--- config.mk ---
export PLATFORM = ihp-sg13g2
export DESIGN_NAME = vram_scanout
export DESIGN_NICKNAME = d
export VERILOG_FILES = /design/src/rtl/vram_scanout.sv
export SDC_FILE = /design/constraint.sdc
export NUM_CORES = 1
export LEC_CHECK = 0
export BUFFER_PORTS_ARGS = -buffer_cell sg13g2_buf_1
export CAP_MARGIN = 25
export CORE_ASPECT_RATIO = 0.5
export CORE_UTILIZATION = 25
export CTS_CLUSTER_SIZE = 7
export DETAILED_ROUTE_END_ITERATION = 8
export HOLD_SLACK_MARGIN = 0.1
export SETUP_SLACK_MARGIN = 0.1
export SLEW_MARGIN = 30
export SYNTH_ARGS = -nofsm -noshare
export SYNTH_HDL_FRONTEND = slang
export SYNTH_SLANG_ARGS = --single-unit
--- constraint.sdc ---
create_clock -name clk -period 2.6 [get_ports clk]
set_input_delay 0.13 -clock clk [delete_from_list [all_inputs] [get_ports clk]]
set_output_delay 0.13 -clock clk [all_outputs]
set_load 0.02 [all_outputs]
--- src/rtl/vram_scanout.sv ---
// vram_scanout: LCD scan-out engine. Generates panel timing and fetches
// RGB332 pixels from the framebuffer BSRAM read port. Each stored pixel
// covers a 2x2 block on the panel. Each pixel is expanded to RGB565.
//
// Ports:
//   clk          pixel clock (same clock as the BSRAM read port)
//   reset        synchronous, active-high
//   vram_addr    framebuffer byte address (BSRAM adb)
//   vram_ce      framebuffer read enable (BSRAM ceb)
//   vram_dout    BSRAM read data, RGB332, one cycle after the address
//   lcd_de       data enable, high on visible pixels
//   lcd_hsync    horizontal sync, active-low
//   lcd_vsync    vertical sync, active-low
//   lcd_r/g/b    RGB565 pixel data, zero outside visible pixels
//   vblank       line counter at or above V_ACTIVE (registered once)
//   frame_start  one-cycle pulse with the first lcd_de of a frame
//
// Optional build macro: VRAM_SCANOUT_CE_GATE_EN. When defined, reads are
// issued only for the even pixel of each horizontal pair and the colour
// register holds for the odd pixel. The LCD pins are identical in both builds.

module vram_scanout #(
  parameter int unsigned H_ACTIVE = 480,
  parameter int unsigned H_FP     = 8,
  parameter int unsigned H_SYNC   = 4,
  parameter int unsigned H_BP     = 43,
  parameter int unsigned V_ACTIVE = 272,
  parameter int unsigned V_FP     = 8,
  parameter int unsigned V_SYNC   = 4,
  parameter int unsigned V_BP     = 12,
  parameter int unsigned FB_WIDTH = H_ACTIVE / 2
) (
  input  logic        clk,
  input  logic        reset,
  output logic [14:0] vram_addr,
  output logic        vram_ce,
  input  logic [7:0]  vram_dout,
  output logic        lcd_de,
  output logic        lcd_hsync,
  output logic        lcd_vsync,
  output logic [4:0]  lcd_r,
  output logic [5:0]  lcd_g,
  output logic [4:0]  lcd_b,
  output logic        vblank,
  output logic        frame_start
);

  localparam int unsigned H_TOTAL = H_ACTIVE + H_FP + H_SYNC + H_BP;
  localparam int unsigned V_TOTAL = V_ACTIVE + V_FP + V_SYNC + V_BP;
  localparam int unsigned H_W     = $clog2(H_TOTAL);
  localparam int unsigned V_W     = $clog2(V_TOTAL);
  localparam int unsigned ADDR_W  = 15;
  localparam int unsigned ROW_W   = 16;

  localparam logic [H_W-1:0] H_LAST     = H_W'(H_TOTAL - 1);
  localparam logic [H_W-1:0] H_ACT_END  = H_W'(H_ACTIVE);
  localparam logic [H_W-1:0] H_SYNC_BEG = H_W'(H_ACTIVE + H_FP);
  localparam logic [H_W-1:0] H_SYNC_END = H_W'(H_ACTIVE + H_FP + H_SYNC);
  localparam logic [V_W-1:0] V_LAST     = V_W'(V_TOTAL - 1);
  localparam logic [V_W-1:0] V_ACT_END  = V_W'(V_ACTIVE);
  localparam logic [V_W-1:0] V_SYNC_BEG = V_W'(V_ACTIVE + V_FP);
  localparam logic [V_W-1:0] V_SYNC_END = V_W'(V_ACTIVE + V_FP + V_SYNC);
  localparam logic [ROW_W-1:0] FB_STEP  = ROW_W'(FB_WIDTH);

  // Elaboration-time geometry checks
  if (FB_WIDTH * (V_ACTIVE / 2) > 32768) begin : g_fb_too_big
    $error("vram_scanout: framebuffer FB_WIDTH*V_ACTIVE/2 exceeds 32768 bytes");
  end
  if ((H_ACTIVE % 2 != 0) || (V_ACTIVE % 2 != 0)) begin : g_odd_active
    $error("vram_scanout: H_ACTIVE and V_ACTIVE must be even");
  end

  // ---------------- Stage 0: counters and row-base accumulator
  logic [H_W-1:0]   h;
  logic [V_W-1:0]   v;
  logic [ROW_W-1:0] row_base;

  always_ff @(posedge clk) begin
    if (reset) begin
      h        <= '0;
      v        <= '0;
      row_base <= '0;
    end else if (h == H_LAST) begin
      h <= '0;
      if (v == V_LAST) begin
        v        <= '0;
        row_base <= '0;
      end else begin
        v <= v + V_W'(1);
        // Leaving the odd line of a pair advances to the next framebuffer row;
        // frozen during vertical blanking so it never exceeds the buffer.
        if (v[0] && (v < V_ACT_END)) begin
          row_base <= row_base + FB_STEP;
        end
      end
    end else begin
      h <= h + H_W'(1);
    end
  end

  // Stage-0 decodes
  logic              act0;
  logic              ce0;
  logic              hs0;
  logic              vs0;
  logic              fs0;
  logic              vb0;
  logic [ADDR_W-1:0] addr0;

  assign act0  = (h < H_ACT_END) && (v < V_ACT_END);
  assign hs0   = (h >= H_SYNC_BEG) && (h < H_SYNC_END);
  assign vs0   = (v >= V_SYNC_BEG) && (v < V_SYNC_END);
  assign fs0   = (h == '0) && (v == '0);
  assign vb0   = (v >= V_ACT_END);
  assign addr0 = ADDR_W'(row_base + ROW_W'(h >> 1));

`ifdef VRAM_SCANOUT_CE_GATE_EN
  assign ce0 = act0 && !h[0];
`else
  assign ce0 = act0;
`endif

  // ---------------- Stage 1: BSRAM request plus control pipeline
  // Sync flags travel active-high so every pipeline register clears to 0.
  logic de1, hs1, vs1, fs1;
  logic de2, hs2, vs2, fs2;

  always_ff @(posedge clk) begin
    if (reset) begin
      vram_addr <= '0;
      vram_ce   <= 1'b0;
      vblank    <= 1'b0;
      de1       <= 1'b0;
      hs1       <= 1'b0;
      vs1       <= 1'b0;
      fs1       <= 1'b0;
    end else begin
      vram_ce <= ce0;
      if (ce0) begin
        vram_addr <= addr0;
      end
      vblank <= vb0;
      de1    <= act0;
      hs1    <= hs0;
      vs1    <= vs0;
      fs1    <= fs0;
    end
  end

  // ---------------- Stage 2: BSRAM data cycle, controls delayed to match
  always_ff @(posedge clk) begin
    if (reset) begin
      de2 <= 1'b0;
      hs2 <= 1'b0;
      vs2 <= 1'b0;
      fs2 <= 1'b0;
    end else begin
      de2 <= de1;
      hs2 <= hs1;
      vs2 <= vs1;
      fs2 <= fs1;
    end
  end

`ifdef VRAM_SCANOUT_CE_GATE_EN
  // Pair parity, so the colour register loads only from the even pixel's read
  logic even1, even2;

  always_ff @(posedge clk) begin
    if (reset) begin
      even1 <= 1'b0;
      even2 <= 1'b0;
    end else begin
      even1 <= !h[0];
      even2 <= even1;
    end
  end
`endif

  // RGB332 -> RGB565 by bit replication
  logic [4:0] r_x;
  logic [5:0] g_x;
  logic [4:0] b_x;

  assign r_x = {vram_dout[7:5], vram_dout[7:6]};
  assign g_x = {vram_dout[4:2], vram_dout[4:2]};
  assign b_x = {vram_dout[1:0], vram_dout[1:0], vram_dout[1]};

  // ---------------- Stage 3: LCD output registers
  always_ff @(posedge clk) begin
    if (reset) begin
      lcd_de      <= 1'b0;
      lcd_hsync   <= 1'b1;
      lcd_vsync   <= 1'b1;
      frame_start <= 1'b0;
      lcd_r       <= '0;
      lcd_g       <= '0;
      lcd_b       <= '0;
    end else begin
      lcd_de      <= de2;
      lcd_hsync   <= !hs2;
      lcd_vsync   <= !vs2;
      frame_start <= fs2;
      if (!de2) begin
        lcd_r <= '0;
        lcd_g <= '0;
        lcd_b <= '0;
      end
`ifdef VRAM_SCANOUT_CE_GATE_EN
      else if (even2) begin
`else
      else begin
`endif
        lcd_r <= r_x;
        lcd_g <= g_x;
        lcd_b <= b_x;
      end
    end
  end

endmodule

==> flow_summary.json, run 1 <==
{
  "vias_per_cell": 5.180,
  "yosys-top-cells-area": "dfrbpq_1 (56%), nor2_1 (5.4%), xnor2_1 (5.3%), nand2_1 (4.4%), xor2_1 (3.8%)",
  "yosysMostFrequentCell": "dfrbpq_1",
  "crit_fanout": 7,
  "die_w_microns": 249.9,
  "maxSlewHeadroom": 0.7830,
  "antenna_found_initial": 0,
  "first_global_vias": 2543,
  "yosysSeqAreaShare": 0.5600,
  "ys.flop_type": "dfrbpq_1",
  "ctsHoldBuffers": 8,
  "setup_violations": 0,
  "dp_hpwl_microns": 7579,
  "die-area_sq_um": 35600,
  "min_period_ns": 1.798,
  "ys_ff_latch": 66,
  "whs_path_depth": 3,
  "n_antenna_cell": 0,
  "track_usage": 0.03919,
  "start_util": 0.2542,
  "n_tap_cell": 0,
  "clkTransAtPathRegs_ns": 0.03,
  "fillers": 1469,
  "required_ns": 2.77,
  "dr.pass1.iters": 4,
  "nets": 469,
  "crit_buf_inv": 0,
  "syn2layout_area_growth_pct": 29.16,
  "drt_iter0_markers": 179,
  "worst-setup-path-type": "reg2reg",
  "critPathArrivalTime_ns": 1.97,
  "ys_types": 31,
  "io_buffers": 46,
  "fmax_mhz": 556.3,
  "wirelength_microns": 9976,
  "status": "finished, violations left",
  "die_h_microns": 142.5,
  "grt_pass1_wl_microns": 16070,
  "postCtsSetupBuffers": 0,
  "wl_per_cell_microns": 21.18,
  "hp-class": "in2reg",
  "io_pins": 47,
  "root_buffer": "buf_8",
  "synthCells": 328,
  "htreeDepth": 4,
  "violations": "fanout limit",
  "slowest_delay_ns": 0.49,
  "hold_slack_ns": 0.1432,
  "drv_fanout": 1,
  "antenna_left": 0,
  "cts.repair.resized": 0,
  "crit_path_end_kind": "flop",
  "total_power_mw": 2.761,
  "cts_buffers": 17,
  "grt_max_degree": 17,
  "clock_path_buffers": 2,
  "num_vias": 2440,
  "insertion_delay_ns": 0.29,
  "cpMostUsedCell": "nand4_1",
  "routabilityCongestion": 0.4355,
  "cts_tree": "built",
  "cp.depth": 6,
  "finish.utilization": 0.3284,
  "grt_overflow": 0,
  "slew_viol_final": 0,
  "core-area_sq_um": 22710,
  "path_delay_family": "simple AND/OR/NAND/NOR gates",
  "post-route-period-util": 0.6914,
  "reg2reg_depth": 6,
  "yosys_warnings": 1,
  "tightest_slew_ns": 0.5442,
  "synth_top_area_cell": "dfrbpq_1",
  "cp_slowest_cell": "a221oi_1",
  "max_cap_violations": 0,
  "drive_above_1_share": 0.04246,
  "ir_drop_mv": 7.702,
  "power_leakage_nw": 992.8,
  "rsz0062_at_grt": "no",
  "yosys-top-cells-count": "dfrbpq_1 (66), nor2_1 (43), nand2_1 (35)",
  "placed_cell_area_sq_um": 6501,
  "hold_viol": 0,
  "synth.top_cell.area_share": 0.5600,
  "placementRows": 28,
  "crit_chain": "nor4_2 > nand4_1 > a221oi_1 > nand4_1 > xor2_1 > nor2_2",
  "netlist_area_sq_um": 5773,
  "power.density_nw_per_um2": 370.2,
  "clock_skew_ns": 0.004568,
  "fin_area_sq_um": 7457,
  "syn_area_per_cell_sq_um": 17.60,
  "crit_path_start_kind": "flop",
  "drcViolationCount": 0,
  "cts.sinks": 66,
  "fin_tns_setup_ns": 0
}
## layout make-up
type                            instances  area (sq um)  area share
Clock inverter                         14         76.20     0.01022
Inverter                                8         43.55    0.005839
Timing Repair Buffer                   70         580.6     0.07786
Multi-Input combinational cell        230          2295      0.3078
Clock buffer                           17         749.3      0.1005
Sequential cell                        66          3233      0.4336
Tie cell                               66         479.0     0.06423
## stage by stage
| stage | setup WS (ns) | std cells |
|---|---|---|
| 4_1_cts | 0.8111 | 471 |
| 5_1_grt | 0.6454 | 471 |
| 3_5_place_dp | 0.8287 | 432 |
| 2_1_floorplan | 1.291 | 393 |
| 3_3_place_gp | 0.9526 | 432 |
| 6_report | 0.8024 | 471 |
## sequential cells by signal, summed over array words and instances (netlist names), 2 cells and up
signal and cells:
vram_addr 15, row_base 11, lcd_b 2, lcd_g 3, lcd_r 3, h 10
v 9
## cell usage in the layout, fill, tap and decap left out, drive strengths merged
cell          n
nor2b        10
nand2        35
nand3b        2
or2           2
nor3          3
a21o          2
inv          22
and4          6
mux2          2
o21ai         8
and2         14
nand4        10
nor4          9
nand2b        3
nand3        18
xnor2        21
dfrbpq       66
and3          6
or3           1
xor2         15
dlygate4sd3   8
nor2         44
a21oi        16
tiehi        66
buf          79
a221oi        3
## cells by family (layout without fill, tap and decap cells)
group	Yosys count	count (layout)	synth area share
and+or+nand+nor	163	163	0.2511
DFF	66	66	0.5600
other	1	66	0.001257
muxes	2	2	0.006285
buffers and inverters	31	109	0.04117
AOI/OAI and AO/OA	29	29	0.04965
xor gates and xnor gates	36	36	0.09051
## power by group
group / switching [mW] / internal [mW] / total (mW)
clock: 0.375 / 0.935 / 1.31
sequential: 0.00661 / 1.39 / 1.39
combinational: 0.0367 / 0.0206 / 0.0574
total: 0.418 / 2.34 / 2.76
## layer usage
layer | vias up | wire, microns | share of wire | global-route usage
Metal1 | 1355 | - | - | -
Metal3 | 55 | 3850 | 0.39 | 0.05597
Metal2 | 1030 | 5857 | 0.59 | 0.1070
Metal4 | 0 | 268 | 0.027 | 0
Metal5 | - | 0 | 0 | 0
## worst paths after layout
check | start | end | slack [ns]
setup / recovery | v[4] | row_base[12] | 0.80
hold / removal | reset | lcd_vsync | 0.14
setup reg to reg | v[4] | row_base[12] | 0.80
hold reg to reg | vs2 | lcd_vsync | 0.24
## worst min-delay path: cells and delay by family
kind                   cells  cell delay [ns]
buffers and inverters      2             0.20
AND/OR/NAND/NOR            1             0.07
No activity file was read; power rests on OpenSTA's default activity.
==> inputs of run 2 (changes only) <==
==> constraint.sdc (replaced) <==
create_clock -name clk -period 1.81 [get_ports clk]
set_input_delay 0.0905 -clock clk [delete_from_list [all_inputs] [get_ports clk]]
set_output_delay 0.0905 -clock clk [all_outputs]
set_load 0.02 [all_outputs]
==> flow_summary.json, run 2 (synthesis gave the netlist of run 1 again) <==
{
  "n_tap_cell": 0,
  "num_vias": 2510,
  "placementRows": 28,
  "post-route-period-util": 0.8660,
  "power_leakage_nw": 990.5,
  "drt_iter0_markers": 114,
  "syn2layout_area_growth_pct": 30.39,
  "total_power_mw": 3.978,
  "grt_pass1_wl_microns": 15720,
  "critPathArrivalTime_ns": 1.74,
  "max_cap_violations": 0,
  "dp.cells": 437,
  "placed_cell_area_sq_um": 6539,
  "first_global_vias": 2590,
  "fin_ws_ns": 0.2426,
  "power.density_nw_per_um2": 528.5,
  "drcViolationCount": 0,
  "hp-start": "vs2",
  "hp-class": "reg2reg",
  "io_buffers": 46,
  "cts_tree": "built",
  "reg_top3": "vram_addr: 15 flops, row_base: 11 flops, h: 10 flops",
  "insertion_delay_ns": 0.30,
  "worst-setup-path-type": "reg2reg",
  "maxSlewHeadroom": 0.8780,
  "hold_slack_ns": 0.2388,
  "cts.repair.resized": 0,
  "clkTransAtPathRegs_ns": 0.03,
  "antenna_left": 0,
  "nets": 477,
  "rsz0062_at_grt": "no",
  "io_pins": 47,
  "required_ns": 1.98,
  "start_util": 0.2542,
  "cts_buffers": 17,
  "die-area_sq_um": 35600,
  "vias_per_cell": 5.240,
  "n_antenna_cell": 0,
  "timing.rr.start": "h[5]",
  "final_cell_mix": "buf_1 (67), dfrbpq_1 (66), tiehi (66)",
  "track_usage": 0.03872,
  "status": "finished, violations left",
  "fin_area_sq_um": 7528,
  "routabilityCongestion": 0.4379,
  "tightest_slew_ns": 0.3059,
  "ir_drop_mv": 3.392,
  "reg2reg_to": "vram_addr[12]",
  "reg2reg_depth": 7,
  "fin_tns_setup_ns": 0,
  "min_period_ns": 1.567,
  "hold_viol": 0,
  "wirelength_microns": 9882,
  "r2r_slack_ns": 0.24,
  "fmax_mhz": 638.0,
  "layout_commonest_cell": "buf_1",
  "holdPathEnd": "lcd_vsync",
  "wl_per_cell_microns": 20.63,
  "die_h_microns": 142.5,
  "crit_fanout": 7,
  "grt_max_degree": 17,
  "clock_path_buffers": 2,
  "slew_viol_final": 0,
  "clock_skew_ns": 0.01210,
  "whs_path_depth": 1,
  "die_w_microns": 249.9,
  "dr.pass1.iters": 5,
  "top_register": "vram_addr",
  "violations": "fanout limit",
  "setup_violations": 0,
  "crit_path_start_kind": "flop",
  "htreeDepth": 4,
  "drv_fanout": 1,
  "finish.utilization": 0.3315,
  "root_buffer": "buf_8",
  "cts.sinks": 66,
  "grt_overflow": 0,
  "core-area_sq_um": 22710,
  "crit_path_end_kind": "flop",
  "largest_reg_flops": 15,
  "final_cells": 479,
  "antenna_found_initial": 0,
  "dp_hpwl_microns": 7570,
  "place_ws_ns": 0.2730,
  "drive_above_1_share": 0.04593
}
## run 2: area by class of cell
class / count / area, sq um
clock inverters: 14 / 76.20
flip-flops and latches: 66 / 3233
clock buffers: 17 / 749.3
fillers: 1469 / 15180
repair buffers: 78 / 651.4
multi-input cells: 230 / 2295
tie cells: 66 / 479.0
inverters: 8 / 43.55
## run 2: power by group
part	total [mW]	switching (mW)	internal, mW
clock network	1.89	0.546	1.34
logic	0.0896	0.0578	0.0318
registers	2.00	0.00648	1.99
## run 2: worst max-delay path, cell delays in order (launching register included)
cell and delay [ns]:
dfrbpq_1 0.23, and2_1 0.13, a221oi_1 0.29, o21ai_1 0.19, a221oi_1 0.15, buf_1 0.20
nand4_1 0.16, nand4_1 0.08
## run 2: what timing repair did
| item | 4_1_cts | 5_1_grt |
|---|---|---|
| hold buffers | 9 | 0 |
| setup endpoints to repair | 0 | 2 |
| hold endpoints to repair | 11 | 0 |
| setup buffers | 0 | 2 |
## run 2: how the worst max path moves through the flow
stage,from,end,slack (ns),depth (start not counted)
floorplan,v[3],row_base[12],0.50,7
global placement,row_base[4],vram_addr[12],0.32,7
detailed placement,h[5],vram_addr[13],0.27,7
CTS,h[5],vram_addr[12],0.25,7
global route,h[5],vram_addr[13],0.10,7
finish,h[5],vram_addr[12],0.24,7
## run 2: routing by layer
metal	wire length [microns]	GRT usage	up-vias
Metal3	4022	0.05713	54
Metal2	5554	0.1028	1079
Metal4	295	0.0005063	2
Metal5	9	0	-
Metal1	-	-	1375
